## config.mk

```make
export PLATFORM = ihp-sg13g2
export DESIGN_NAME = mips_mult_unit
export DESIGN_NICKNAME = d
export VERILOG_FILES = /design/src/rtl/mips_pkg.sv /design/src/rtl/mips_mult_step.sv /design/src/rtl/mips_mult_unit.sv
export SDC_FILE = /design/constraint.sdc
export NUM_CORES = 1
export LEC_CHECK = 0
export ABC_AREA = 1
export BUFFER_PORTS_ARGS = -buffer_cell sg13g2_buf_2
export CAP_MARGIN = 20
export CORE_MARGIN = 20
export CORE_UTILIZATION = 55
export CTS_BUF_LIST = sg13g2_buf_4 sg13g2_buf_8 sg13g2_buf_16
export DETAILED_ROUTE_END_ITERATION = 12
export GPL_TIMING_DRIVEN = 0
export PLACE_DENSITY = 0.77
export SLEW_MARGIN = 10
export SYNTH_ARGS = -nofsm -noshare
export SYNTH_HDL_FRONTEND = slang
export SYNTH_SLANG_ARGS = --single-unit
```

## constraint.sdc

```tcl
create_clock -name clk -period 4.2 [get_ports clk]
set_input_delay 0.21 -clock clk [delete_from_list [all_inputs] [get_ports clk]]
set_output_delay 0.21 -clock clk [all_outputs]
set_load 0.01 [all_outputs]
```

## src/rtl/mips_pkg.sv

```systemverilog
// Shared definitions for the MIPS datapath multiplier.
//   mult_state_t : multiplier FSM states (IDLE, RUN, DONE)
//   MULT_WIDTH   : default operand width
//   MULT_CNT_W   : iteration counter width for MULT_WIDTH
//   MULT_PROD_W  : product width for MULT_WIDTH
package mips_pkg;

    localparam int unsigned MULT_WIDTH  = 32;
    localparam int unsigned MULT_CNT_W  = $clog2(MULT_WIDTH + 1);
    localparam int unsigned MULT_PROD_W = 2 * MULT_WIDTH;

    typedef enum logic [1:0] {
        IDLE,
        RUN,
        DONE
    } mult_state_t;

endpackage

```

## src/rtl/mips_mult_step.sv

```systemverilog
// One shift-add multiply iteration.
// Conditionally adds the multiplicand into the upper half of the partial product,
// keeping the carry, then shifts {carry, acc} right by one.
//   acc_i   in  2*WIDTH  current partial product
//   mcand_i in  WIDTH    multiplicand magnitude
//   lsb_i   in  1        current multiplier LSB (add enable)
//   acc_o   out 2*WIDTH  next partial product
module mips_mult_step #(
    parameter int unsigned WIDTH = 32
) (
    input  logic [2*WIDTH-1:0] acc_i,
    input  logic [WIDTH-1:0]   mcand_i,
    input  logic               lsb_i,
    output logic [2*WIDTH-1:0] acc_o
);

    logic [WIDTH:0] sum;
    logic           unused_acc_lsb;

    always_comb begin
        sum = {1'b0, acc_i[2*WIDTH-1:WIDTH]} + (lsb_i ? {1'b0, mcand_i} : '0);
        // The carry becomes the new MSB; acc_i[0] falls off the bottom.
        acc_o = {sum, acc_i[WIDTH-1:1]};
    end

    assign unused_acc_lsb = acc_i[0];

endmodule

```

## src/rtl/mips_mult_unit.sv

```systemverilog
// Multi-cycle shift-add multiplier for MULT/MULTU, result into HI/LO.
// Operands are converted to magnitudes on accept; the sign is reapplied when the
// product is written to hi/lo at DONE entry.
//   clk       in  1      clock
//   rst_n     in  1      asynchronous active-low reset
//   start     in  1      request a multiply (sampled only in IDLE)
//   signed_op in  1      1 = MULT, 0 = MULTU
//   op_a      in  WIDTH  multiplicand (rs)
//   op_b      in  WIDTH  multiplier (rt)
//   busy      out 1      high in RUN and DONE
//   done      out 1      one-cycle pulse, hi/lo hold the new product
//   hi        out WIDTH  product upper half
//   lo        out WIDTH  product lower half
// Build option MIPS_MULT_EARLY_EXIT_EN: leave RUN once the remaining multiplier
// is zero, realigning the partial product by the leftover iteration count.
module mips_mult_unit
    import mips_pkg::*;
#(
    parameter int unsigned WIDTH = MULT_WIDTH
) (
    input  logic             clk,
    input  logic             rst_n,
    input  logic             start,
    input  logic             signed_op,
    input  logic [WIDTH-1:0] op_a,
    input  logic [WIDTH-1:0] op_b,
    output logic             busy,
    output logic             done,
    output logic [WIDTH-1:0] hi,
    output logic [WIDTH-1:0] lo
);

    localparam int unsigned CNT_W  = $clog2(WIDTH + 1);
    localparam int unsigned PROD_W = 2 * WIDTH;

    mult_state_t       state_q, state_d;
    logic [PROD_W-1:0] acc_q, acc_next, prod_abs, prod_fin;
    logic [WIDTH-1:0]  mcand_q, mult_q, hi_q, lo_q, mag_a, mag_b;
    logic [CNT_W-1:0]  cnt_q;
    logic              neg_q, run_exit;
`ifdef MIPS_MULT_EARLY_EXIT_EN
    logic              mz_q;
`endif

    mips_mult_step #(.WIDTH(WIDTH)) u_step (
        .acc_i   (acc_q),
        .mcand_i (mcand_q),
        .lsb_i   (mult_q[0]),
        .acc_o   (acc_next)
    );

    always_comb begin
        mag_a = (signed_op && op_a[WIDTH-1]) ? -op_a : op_a;
        mag_b = (signed_op && op_b[WIDTH-1]) ? -op_b : op_b;
`ifdef MIPS_MULT_EARLY_EXIT_EN
        // mz_q is the zero test of the multiplier registered one iteration late,
        // keeping the wide compare off the exit path; the extra iteration only
        // shifts, and the realignment by cnt_q absorbs it.
        run_exit = (cnt_q == '0) || mz_q;
        prod_abs = acc_q >> cnt_q;
`else
        run_exit = (cnt_q == '0);
        prod_abs = acc_q;
`endif
        prod_fin = neg_q ? -prod_abs : prod_abs;
    end

    always_comb begin
        state_d = state_q;
        case (state_q)
            IDLE:    if (start) state_d = RUN;
            RUN:     if (run_exit) state_d = DONE;
            DONE:    state_d = IDLE;
            default: state_d = IDLE;
        endcase
    end

    always_ff @(posedge clk or negedge rst_n) begin
        if (!rst_n) state_q <= IDLE;
        else        state_q <= state_d;
    end

    always_ff @(posedge clk or negedge rst_n) begin
        if (!rst_n) begin
            acc_q   <= '0;
            mcand_q <= '0;
            mult_q  <= '0;
            cnt_q   <= '0;
            neg_q   <= 1'b0;
            hi_q    <= '0;
            lo_q    <= '0;
`ifdef MIPS_MULT_EARLY_EXIT_EN
            mz_q    <= 1'b0;
`endif
        end else begin
            case (state_q)
                IDLE: begin
                    if (start) begin
                        mcand_q <= mag_a;
                        mult_q  <= mag_b;
                        neg_q   <= signed_op & (op_a[WIDTH-1] ^ op_b[WIDTH-1]);
                        acc_q   <= '0;
                        cnt_q   <= CNT_W'(WIDTH);
`ifdef MIPS_MULT_EARLY_EXIT_EN
                        mz_q    <= 1'b0;
`endif
                    end
                end
                RUN: begin
                    if (run_exit) begin
                        hi_q <= prod_fin[PROD_W-1:WIDTH];
                        lo_q <= prod_fin[WIDTH-1:0];
                    end else begin
                        acc_q  <= acc_next;
                        mult_q <= mult_q >> 1;
                        cnt_q  <= cnt_q - CNT_W'(1);
`ifdef MIPS_MULT_EARLY_EXIT_EN
                        mz_q   <= (mult_q == '0);
`endif
                    end
                end
                default: ;
            endcase
        end
    end

    assign busy = (state_q != IDLE);
    assign done = (state_q == DONE);
    assign hi   = hi_q;
    assign lo   = lo_q;

endmodule

```

# Word level (Yosys, flattened, before mapping)

Cells that the tools add are included.

Bits in registers: 201
Bits in latches: 0
Memory bits (writable): 0
Memory bits (read-only): 0
Memories: 0

Add/subtract/negate cells: 5
$mul: 0
Div/mod/pow operators: 0
Order comparisons: 0
Equal/unequal tests: 5
Shift operators: 0
Mux-type cells: 16
Bitwise gates (word level): 2
Reductions and logical operators: 10

Operator list:

| kind                  | count |
|---|---|
| $mux W64              | 3 |
| $mux W32              | 5 |
| $pmux W64 S2          | 1 |
| $neg A32 Y32          | 2 |
| $neg A64 Y64          | 1 |
| $pmux W32 S2          | 1 |
| $add A32 B33 Y33      | 1 |
| $mux W6               | 2 |
| $pmux W6 S2           | 1 |
| $logic_not A6 Y1      | 1 |
| $ne A2 B2 Y1 const B  | 3 |
| $reduce_and A2 Y1     | 3 |
| $sub A6 B1 Y6 const B | 1 |
| $mux W2               | 2 |
| $pmux W2 S2           | 1 |
| $reduce_bool A2 Y1    | 2 |
| $reduce_and A3 Y1     | 1 |
| $eq A2 B1 Y1 const B  | 1 |
| $eq A2 B2 Y1 const B  | 1 |
| $logic_and A1 B1 Y1   | 2 |
| $logic_not A2 Y1      | 1 |
| $and A1 B1 Y1         | 1 |
| $xor A1 B1 Y1         | 1 |

# Depth between registers and ports, before layout

Gate-level depths: netlist of the first run.

Depth in word-level cells: 4
Depth in mapped cells: 35
Depth with buffers taken out: 34

# Hierarchy

Synthesis of the first run repeated with hierarchy kept, for this count alone.

Cells, all modules: 1681
Area, all modules: 22496.6 um^2

By module, submodules not included:

| module         | times used | cells each | area each (um^2) |
|---|---|---|---|
| mips_mult_unit | 1          | 1342       | 19553.6 |
| mips_mult_step | 1          | 339        | 2943.0 |

# Worst setup path before layout of the first run

Ideal clock, no wire load.

Path type: register to register
Start: register acc_q[1]
End: register hi_q[29] (netlist: hi[29])
Library setup time: 119 ps
Arrival time: 2608 ps
Required time: 4081 ps
Slack: 1473 ps
Stages on the path, launching flop included: 29
Clock period less this slack: 2727 ps
Cell sequence: dfrbpq_1 -> inv_4 -> nand4_1 -> nor2_2 -> nand2_2 -> nor3_2 -> nand3_1 -> nor2_2 -> inv_2 -> nor2_2 -> nand4_1 -> nor2_2 -> inv_2 -> nor2_2 -> nand3_1 -> buf_4 -> nor3_2 -> nand3_1 -> nor3_2 -> nand3_1 -> nor2_2 -> nand2_2 -> nor2_2 -> inv_2 -> o21ai_1 -> nand3_1 -> nand2b_1 -> nand3_1 -> nand2_2

Cells in the longest elaborated chain, start to end: 2

Ends and longest elaborated chain:

| what                     | line                  | source |
|---|---|---|
| start: declaration       | mips_mult_unit.sv:37  | `logic [PROD_W-1:0] acc_q, acc_next, prod_abs, prod_fin;` |
| start signal: assignment | mips_mult_unit.sv:114 | `acc_q <= acc_next;` |
| $neg A64 Y64             | mips_mult_unit.sv:65  | `prod_fin = neg_q ? -prod_abs : prod_abs;` |
| $mux W64                 | mips_mult_unit.sv:65  |  |
| end signal: assignment   | mips_mult_unit.sv:111 | `hi_q <= prod_fin[PROD_W-1:WIDTH];` |
| end: declaration         | mips_mult_unit.sv:38  | `logic [WIDTH-1:0] mcand_q, mult_q, hi_q, lo_q, mag_a, mag_b;` |

Every way passes these cells.
A chain may end at the register's enable or synchronous reset.

# Worst setup path in the final report of the first run

Start: register acc_q[0]
End: register hi_q[29] (netlist: hi[29])

Same word-level chain as after synthesis.

==> results of run 1 <==
-- tightest hold or removal path, cell delays in order --
cell and delay (ps):
buf_2 70, nand3_1 50, o21ai_1 50
-- placed cells by master (no fill, tap or decap), types with 3 or more instances in the layout --
cell type and count:
dfrbpq_1 201, nand2_1 193, nor2_1 191, o21ai_1 189, buf_1 177, a21oi_1 172
inv_1 168, buf_2 134, nand3_1 100, xnor2_1 83, nor3_1 40, nand2b_1 29
buf_16 29, xor2_1 24, nand3b_1 17, nor2b_1 10, a21o_1 10, nor2_2 8
buf_8 7, inv_2 6, nor4_1 6, and3_1 5, nor3_2 4, inv_4 3
nand4_1 3, nand2_2 3, buf_4 3
-- kinds of logic after synthesis --
| logic type | count (synthesis) |
|---|---|
| buffers and inverters | 254 |
| AND/OR/NAND/NOR | 613 |
| multiplexers | 1 |
| XOR/XNOR | 107 |
| AO/OA/AOI/OAI | 374 |
| flip-flops | 201 |
-- worst paths after layout --
check	to	start	slack [ps]
setup reg to reg	hi[29]	acc_q[0]	670
setup / recovery	hi[29]	acc_q[0]	670
hold / removal	mult_q[31]	op_b[31]	120
max in group asynchronous	acc_q[45]	rst_n	3000
hold reg to reg	mult_q[2]	mult_q[2]	290
min in group asynchronous	mcand_q[31]	rst_n	450
-- cell type report --
| type | instances | share of cell area [%] |
|---|---|---|
| Clock inverter | 1 | 0.0219 |
| Buffer | 78 | 2.50 |
| Clock buffer | 34 | 5.76 |
| Timing Repair Buffer | 238 | 7.91 |
| Sequential cell | 201 | 39.5 |
| Inverter | 176 | 3.96 |
| Multi-Input combinational cell | 1095 | 40.3 |
-- per-stage QoR --
| step | hold WS [ps] | setup slack [ps] | power (mW) |
|---|---|---|---|
| 2_1_floorplan | 268 | 1470 | 6.51 |
| 3_3_place_gp | 275 | 879 | 7.46 |
| 3_5_place_dp | 283 | 821 | 7.69 |
| 4_1_cts | 99.8 | 767 | 9.37 |
| 5_1_grt | 105 | 318 | 9.94 |
| 6_report | 117 | 673 | 9.40 |
-- report_power, final --
group / switching [mW] / total (mW) / internal, mW
combinational: 2.25 / 3.62 / 1.37
clock: 0.574 / 1.66 / 1.08
sequential: 0.315 / 4.12 / 3.81
total: 3.14 / 9.40 / 6.26
-- routing by layer --
metal   wire length [microns]  track usage, %  vias up
Metal1                      -               -     5762
Metal2                  24700            27.2     5065
Metal3                  21500            17.8      337
Metal4                   2320           0.436        0
Metal5                      0               0        -
-- flip-flops by register name (all words and copies together), names as in the netlist --
name and count:
lo 32, neg_q 1, acc_q 64, mcand_q 32, cnt_q 6, hi 32
mult_q 32, state_q 2
==> run_results.csv, run 1 <==
group,metric,value,unit
status,outcome,"completed",
layout,drive_above_1_share,10.9,%
floorplanning,io_pins,134,
floorplanning,core_area,0.0380,sq mm
logic_synthesis,synth_most_common_cell,"dfrbpq_1",
power_and_ir_drop,power_density,377,mW/mm^2
placement,place_area,0.0235,sq mm
logic_synthesis,syn_area,0.0215,sq mm
layout,fill_cells,1952,
route,wirelength,48.5,mm
timing,hold_violations,0,
timing,tightest_slew,340,ps
worst_setup_path,critPathMaxFanout,6,
logic_synthesis,synthDominantCellAreaShare,45.8,%
cts,cts_tree,"built",
route,antenna_left,0,
timing,setup_tns,0,ps
logic_synthesis,synthCells,1550,
route,vias_per_cell,6.12,
cts,clock_latency,310,ps
cts,clk_path_buf_depth,3,
grt,antenna_found_initial,0,
route,drt_first_pass_iters,4,
cts,cts_resized,0,
logic_synthesis,synthTopCellsByArea,"dfrbpq_1 (46%), o21ai_1 (8.0%), a21oi_1 (7.3%)",
worst_hold_path,min_path_cells,3,
worst_setup_path,cp.buffers_inverters,5,
layout,areaGrowthSynthToFinish,15.9,%
cts,cts.clk_slew.worst_paths,30,ps
layout,multi_input_area,0.0100,sq mm
logic_synthesis,synth-compound-area-share,16.0,%
worst_setup_path,arrival,3710,ps
timing,fin_crit_sh,84.0,%
floorplanning,start_util,56.5,%
timing,final-setup-viol-count,0,
grt,grt_max_degree,9,
cts,cts_hold_buf,0,
layout,antennaDiodeCount,0,
logic_synthesis,ys_ff_latch,201,
worst_setup_path,slowest_delay,260,ps
grt,first_global_vias,11110,
cts,numCtsBuffers,31,
timing,rsz0062_at_grt,"no",
logic_synthesis,ys_warn_count,1,
route,drc,0,
logic_synthesis,syn-num-nets,1618,
floorplanning,die_area,0.0565,sq mm
logic_synthesis,synthSimpleGateAreaFrac,23.4,%
cts,post-cts-setup-buffer-count,0,
worst_setup_path,crit_cells,28,
layout,seq_area,0.00985,sq mm
logic_synthesis,synth_xor_area_share,7.23,%
placement,io_buffers,133,
timing,slew_headroom,86.5,%
grt,grt_first_pass_wirelength,75.2,mm
cts,cts-root-buf,"buf_8",
layout,fin_area,0.0249,sq mm
floorplanning,fp-row-count,51,
timing,max_freq,284,MHz
timing,finalCriticalPeriod,3530,ps
layout,fin_cells,1823,
route,drt_iter0_markers,601,
grt,grt_overflow,0,
layout,fin_nets,1889,
worst_setup_path,cp_top_family,"simple AND/OR/NAND/NOR gates",
grt,grt.total_usage,11.1,%
worst_setup_path,critPathSlowestCell,"o21ai_1",
placement,placedCellCount,1788,
power_and_ir_drop,leakagePower,965,nW
worst_setup_path,rr_worst_depth,28,
route,route.vias.total,11164,
placement,hpwlAfterDp,38.7,mm
floorplanning,tap_cells,0,
logic_synthesis,synth_comb_area_leader,"simple AND/OR/NAND/NOR gates",
logic_synthesis,syn_area_per_cell,13.9,sq um
worst_setup_path,critical_path.endpoint_type,"flop",
worst_setup_path,critPathMostFrequentCell,"nor2_2",
worst_setup_path,cp-start-kind,"flop",
worst_setup_path,crit_type,"flop to flop",
logic_synthesis,synth_commonest_cells,"dfrbpq_1 (201), nand2_1 (193), nor2_1 (191), o21ai_1 (189), a21oi_1 (172)",
floorplanning,die_y,238,microns
logic_synthesis,synth_top_area_cell,"dfrbpq_1",
logic_synthesis,yosys_most_used_dff,"dfrbpq_1",
logic_synthesis,synth-seq-area-share,45.8,%
cts,cts.htree.levels,2,
timing,drv_fanout,0,
flow_run,drv_cap,0,
power_and_ir_drop,irDropWorstVdd,10.4,mV
worst_setup_path,cp.required,4380,ps
placement,gp_congestion,0.527,
timing,finClkSkew,8.64,ps
cts,cts.sinks,201,
logic_synthesis,ys_types,32,
timing,drv_slew,0,
route,routedWlPerCell,26.6,microns
logic_synthesis,synth_mux_area_share,0.0844,%
floorplanning,die_width,238,microns
worst_hold_path,hold_path_class,"input pin to flop",
layout,utilization,65.5,%
Note: power is estimated with default switching activity, not from simulation.
==> inputs of run 2 (changes only) <==
Settings changed: CORE_UTILIZATION 55 to 54, PLACE_DENSITY 0.77 to 0.79.
Clock period 4.2 ns to 2.8 ns, I/O delays scaled along.
==> run 2 against run 1 <==
  * Sequential power up 51%
  * The run now ends with setup timing unresolved
  * Non-clock buffer count up 219
  * Count of clock-buffer cells in the layout unchanged
  * Register-to-register slack worse by 1100 ps
  * Power up 62%
==> run_results.csv, run 2 (synthesis gave the netlist of run 1 again) <==
group,metric,value,unit
power_and_ir_drop,pwr-share-seq,40.7,%
floorplanning,start_util,54.9,%
timing,tightest_slew,333,ps
timing,setup_tns,-7020,ps
route,wirelength,56.8,mm
layout,utilization,69.2,%
floorplanning,die_y,240,microns
worst_hold_path,min_path_cells,3,
timing,final-setup-viol-count,27,
cts,cts.clk_slew.worst_paths,30,ps
power_and_ir_drop,leakagePower,945,nW
cts,clk_path_buf_depth,3,
placement,placedCellCount,1786,
floorplanning,tap_cells,0,
floorplanning,die_area,0.0574,sq mm
timing,slew_headroom,86.7,%
timing,drv_slew,0,
route,metal3_length,23.4,mm
power_and_ir_drop,power_density,563,mW/mm^2
placement,place_area,0.0234,sq mm
layout,fin_area,0.0271,sq mm
worst_setup_path,cp.buffers_inverters,8,
grt,antenna_found_initial,0,
worst_setup_path,cp.required,2980,ps
route,drt_first_pass_iters,5,
route,wl_metal4,5.44,mm
route,routedWlPerCell,27.8,microns
route,vias_per_cell,6.30,
cts,cts-root-buf,"buf_8",
layout,fin_cells,2042,
worst_setup_path,rr_worst_depth,30,
worst_setup_path,critPathSlowestCell,"dfrbpq_2",
timing,rsz0062_at_grt,"yes",
worst_setup_path,critPathMaxFanout,3,
power_and_ir_drop,switchingPower,5.35,mW
layout,layout_commonest_cell,"buf_1",
timing,finalCriticalPeriod,3250,ps
power_and_ir_drop,irDropWorstVdd,11.3,mV
grt,grt_first_pass_wirelength,82.3,mm
cts,cts.sinks,201,
cts,cts_hold_buf,0,
route,drc,0,
grt,grt.total_usage,12.1,%
cts,cts_tree,"built",
route,antenna_left,0,
layout,fin_nets,2108,
worst_hold_path,hold_path_class,"input pin to flop",
worst_setup_path,critPathMostFrequentCell,"nor2_2",
route,route.vias.total,12855,
layout,top_register,"acc_q",
worst_setup_path,arrival,3430,ps
worst_setup_path,slowest_delay,190,ps
status,violations,"setup timing",
floorplanning,fp-row-count,52,
timing,setup_ws,-450,ps
layout,final_cell_mix,"buf_1 (375), dfrbpq_1 (195), o21ai_1 (189), nor2_1 (170), a21oi_1 (165)",
power_and_ir_drop,p_comb_share,42.8,%
cts,clock_latency,310,ps
placement,hpwlAfterDp,39.5,mm
route,wl_metal2,27.8,mm
worst_setup_path,cp-start-kind,"flop",
cts,numCtsBuffers,31,
floorplanning,io_pins,134,
worst_setup_path,r2r_end,"hi[13]",
grt,grt_max_degree,9,
timing,max_freq,308,MHz
flow_run,drv_cap,0,
placement,gp_congestion,0.501,
power_and_ir_drop,netSwitchingFraction,35.1,%
timing,drv_fanout,0,
layout,antennaDiodeCount,0,
worst_setup_path,crit_type,"flop to flop",
worst_hold_path,hold_end,"mcand_q[31]",
timing,hold_violations,0,
floorplanning,die_width,240,microns
worst_setup_path,r2r_start,"acc_q[3]",
layout,areaGrowthSynthToFinish,26.0,%
grt,grt_overflow,0,
cts,cts.htree.levels,2,
power_and_ir_drop,p_int,9.89,mW
status,outcome,"finished with violations",
route,drt_iter0_markers,1026,
floorplanning,core_area,0.0392,sq mm
grt,first_global_vias,11848,
power_and_ir_drop,power.share.clock,16.5,%
worst_hold_path,hold_start,"op_a[31]",
layout,largest_register_ffs,64,
worst_setup_path,crit_cells,30,
worst_setup_path,rrSetupSlack,-450,ps
worst_setup_path,critical_path.endpoint_type,"flop",
placement,io_buffers,133,
worst_setup_path,cp_top_family,"simple AND/OR/NAND/NOR gates",
layout,drive_above_1_share,16.2,%
timing,fin_crit_sh,116,%
timing,finClkSkew,6.90,ps
==> run 2: cell count changes in the layout (fill, tap and decap cells not counted), sizes merged <==
cell	previous run	this run
buf	350	569
==> run 2: what timing repair did <==
item	in CTS	in global routing
setup endpoints to repair	35	108
pin swaps	27	67
gates resized for setup	33	114
cloned	0	0
setup buffers	147	136
==> run 2: cell type report <==
cell class | instances | area [sq um]
multi-input cells | 1095 | 10400
fillers | 1834 | 12100
plain buffers | 77 | 633
inverters | 176 | 1030
flip-flops and latches | 201 | 9860
clock inverters | 1 | 5.44
clock buffers | 34 | 1430
repair buffers | 458 | 3710
==> run 2: through the flow <==
| step | worst slack, ps | hold slack, ps | power, mW |
|---|---|---|---|
| final | -450 | 22.2 | 15.2 |
| after global routing | -653 | 0.597 | 16.1 |
| after detailed placement | -535 | 282 | 11.6 |
| after CTS | -195 | 11.5 | 14.4 |
| after global placement | -442 | 276 | 11.2 |
| after floorplan | 73.5 | 237 | 9.77 |
==> run 2: worst max path at each step <==
stage / startpoint / endpoint / slack, ps
after floorplan: acc_q[1] / hi[29] / 70
after detailed placement: acc_q[0] / hi[30] / -540
after CTS: acc_q[1] / lo[4] / -190
after global routing: acc_q[3] / hi[31] / -650
after global placement: acc_q[1] / hi[25] / -440
final: acc_q[3] / hi[13] / -450
==> run 2: worst reg2reg max path, delay by kind of cell (launching register included) <==
family                 cells  stage delay, ps
and+or+nand+nor           18            1970
buffers and inverters      8             600
AOI/OAI and AO/OA          4             380
DFF                        1             190
==> run 2: power by group through the flow <==
stage	Clock (mW)	Combinational (mW)	Sequential [mW]
4_1_cts	2.49	5.76	6.19
6_report	2.51	6.52	6.21
5_1_grt	2.60	7.17	6.29
2_1_floorplan	0	3.61	6.16
3_3_place_gp	0	5.00	6.19
3_5_place_dp	0	5.38	6.20
==> run 2: per-layer routing <==
metal | vias to the layer above | part of all wire (%) | track usage, %
Metal5 | - | 0.14 | 0
Metal4 | 15 | 9.6 | 1.00
Metal3 | 733 | 41 | 18.3
Metal2 | 5897 | 49 | 30.7
Metal1 | 6210 | - | -
==> inputs of run 3 (changes only) <==
Settings changed: CORE_UTILIZATION 54 to 45, PLACE_DENSITY 0.79 to 0.67.
==> run 3 against run 2 <==
  * The flow still finishes with violations (setup timing)
  * First-iteration DRC count fell by 25%
  * Core utilization shrank 12 points
  * Clock power barely moved
  * Critical endpoint is now hi[25]
  * Largest cell class unchanged
==> run_results.csv, run 3 (synthesis gave the netlist of run 1 again) <==
group,metric,value,unit
status,outcome,"finished with violations",
status,violations,"setup timing",
placement,placedCellCount,1786,
grt,antenna_found_initial,0,
cts,cts.htree.levels,2,
route,route.vias.total,12455,
layout,final_cell_mix,"buf_1 (360), dfrbpq_1 (196), o21ai_1 (189), nor2_1 (173), a21oi_1 (167)",
timing,holdWs,20.2,ps
route,drt_iter0_markers,770,
cts,clock_latency,310,ps
route,vias_per_cell,6.15,
route,wirelength,55.9,mm
placement,io_buffers,133,
layout,fill_cells,2599,
worst_setup_path,arrival,3440,ps
grt,grt.total_usage,10.8,%
layout,fin_nets,2090,
placement,place_ws,-632,ps
worst_setup_path,critPathSlowestCell,"dfrbpq_2",
floorplanning,die_y,259,microns
placement,place_area,0.0234,sq mm
floorplanning,io_pins,134,
floorplanning,fp-row-count,57,
layout,top_register,"acc_q",
timing,setup_tns,-8100,ps
route,antenna_left,0,
cts,clk_path_buf_depth,3,
worst_setup_path,critPathMaxFanout,4,
worst_setup_path,slowest_delay,190,ps
floorplanning,die_area,0.0669,sq mm
grt,grt_max_degree,9,
placement,gp_congestion,0.487,
power_and_ir_drop,irDropWorstVdd,22.3,mV
layout,fin_cells,2024,
worst_setup_path,cp-start-kind,"flop",
floorplanning,tap_cells,0,
timing,finClkSkew,11.6,ps
timing,drv_slew,0,
layout,fin_area,0.0269,sq mm
placement,hpwlAfterDp,40.2,mm
worst_setup_path,critical_path.endpoint_type,"flop",
route,routedWlPerCell,27.6,microns
worst_hold_path,hold_path_class,"input pin to flop",
layout,layout_commonest_cell,"buf_1",
worst_setup_path,crit_type,"flop to flop",
floorplanning,start_util,45.8,%
timing,drv_fanout,0,
grt,grt_overflow,0,
layout,largest_register_ffs,64,
cts,cts_tree,"built",
cts,cts.sinks,201,
layout,areaGrowthSynthToFinish,25.1,%
floorplanning,die_width,259,microns
route,drc,0,
timing,setup_ws,-465,ps
grt,grt_first_pass_wirelength,83.7,mm
floorplanning,core_area,0.0470,sq mm
timing,max_freq,306,MHz
worst_setup_path,cp.required,2980,ps
power_and_ir_drop,power_density,556,mW/mm^2
power_and_ir_drop,leakagePower,1420,nW
worst_setup_path,critPathMostFrequentCell,"nor2_2",
worst_setup_path,crit_start,"acc_q[2]",
layout,antennaDiodeCount,0,
flow_run,drv_cap,0,
timing,tightest_slew,360,ps
worst_setup_path,r2r_start,"acc_q[2]",
timing,hold_violations,0,
timing,slew_headroom,85.7,%
layout,drive_above_1_share,15.2,%
cts,numCtsBuffers,31,
route,drt_first_pass_iters,5,
worst_hold_path,hold_start,"op_a[31]",
timing,finalCriticalPeriod,3260,ps
timing,final-setup-viol-count,26,
timing,fin_crit_sh,117,%
cts,cts.clk_slew.worst_paths,30,ps
timing,rsz0062_at_grt,"yes",
grt,first_global_vias,12010,
cts,cts-root-buf,"buf_8",
-- run 3: changes by cell type in the layout (fill, tap and decap cells not counted), moves of 3 or more --
cell     before  now
nor2_1      170  173
nand2_1     139  150
nand2_2      57   46
buf_1       375  360
nor2_2       29   26
-- run 3: power by group --
part	switching [mW]	internal [mW]	total [mW]
sequential	0.466	5.71	6.18
clock	0.888	1.63	2.52
combinational	3.78	2.47	6.25
-- run 3: layer usage --
metal,up-vias,global-route usage (%),routed length (microns)
Metal5,-,0,99
Metal4,17,1.11,3940
Metal3,519,16.2,23100
Metal2,5738,27.1,28800
Metal1,6181,-,-
-- run 3: worst paths after layout --
check                         endpoint  cells after the start  slack (ps)
hold reg to reg              acc_q[49]                      2         290
min in group asynchronous   mcand_q[6]                      3         410
hold / removal             mcand_q[31]                      3          20
setup reg to reg                hi[25]                     29        -460
max in group asynchronous       hi[16]                      5        1700
setup / recovery                hi[25]                     29        -460
-- run 3: critical path: cells and delay by family, from the launching register on --
family / cells / cell delay (ps)
XOR/XNOR: 1 / 170
AO/OA/AOI/OAI: 2 / 290
flip-flops: 1 / 190
buffers and inverters: 7 / 470
AND/OR/NAND/NOR: 19 / 2000
-- run 3: cell type report --
type	instances	area, sq um	share of cell area, %
Multi-Input combinational cell	1095	10300	38.5
Sequential cell	201	9860	36.6
Clock buffer	34	1430	5.33
Timing Repair Buffer	440	3590	13.3
Inverter	176	1030	3.82
Clock inverter	1	5.44	0.0202
Buffer	77	635	2.36
-- run 3: timing repair --
action,in CTS,in global routing
pin swaps,25,62
hold buffers,0,0
resized for setup,27,98
endpoints found under the setup margin,33,65
setup buffers,184,100
-- run 3: through the flow --
| step | util (%) | power (mW) |
|---|---|---|
| after global routing | 57.3 | 15.9 |
| after detailed placement | 49.9 | 11.6 |
| after floorplan | - | 9.77 |
| after global placement | 48.3 | 11.3 |
| final | 57.3 | 14.9 |
| after CTS | 55.7 | 14.5 |
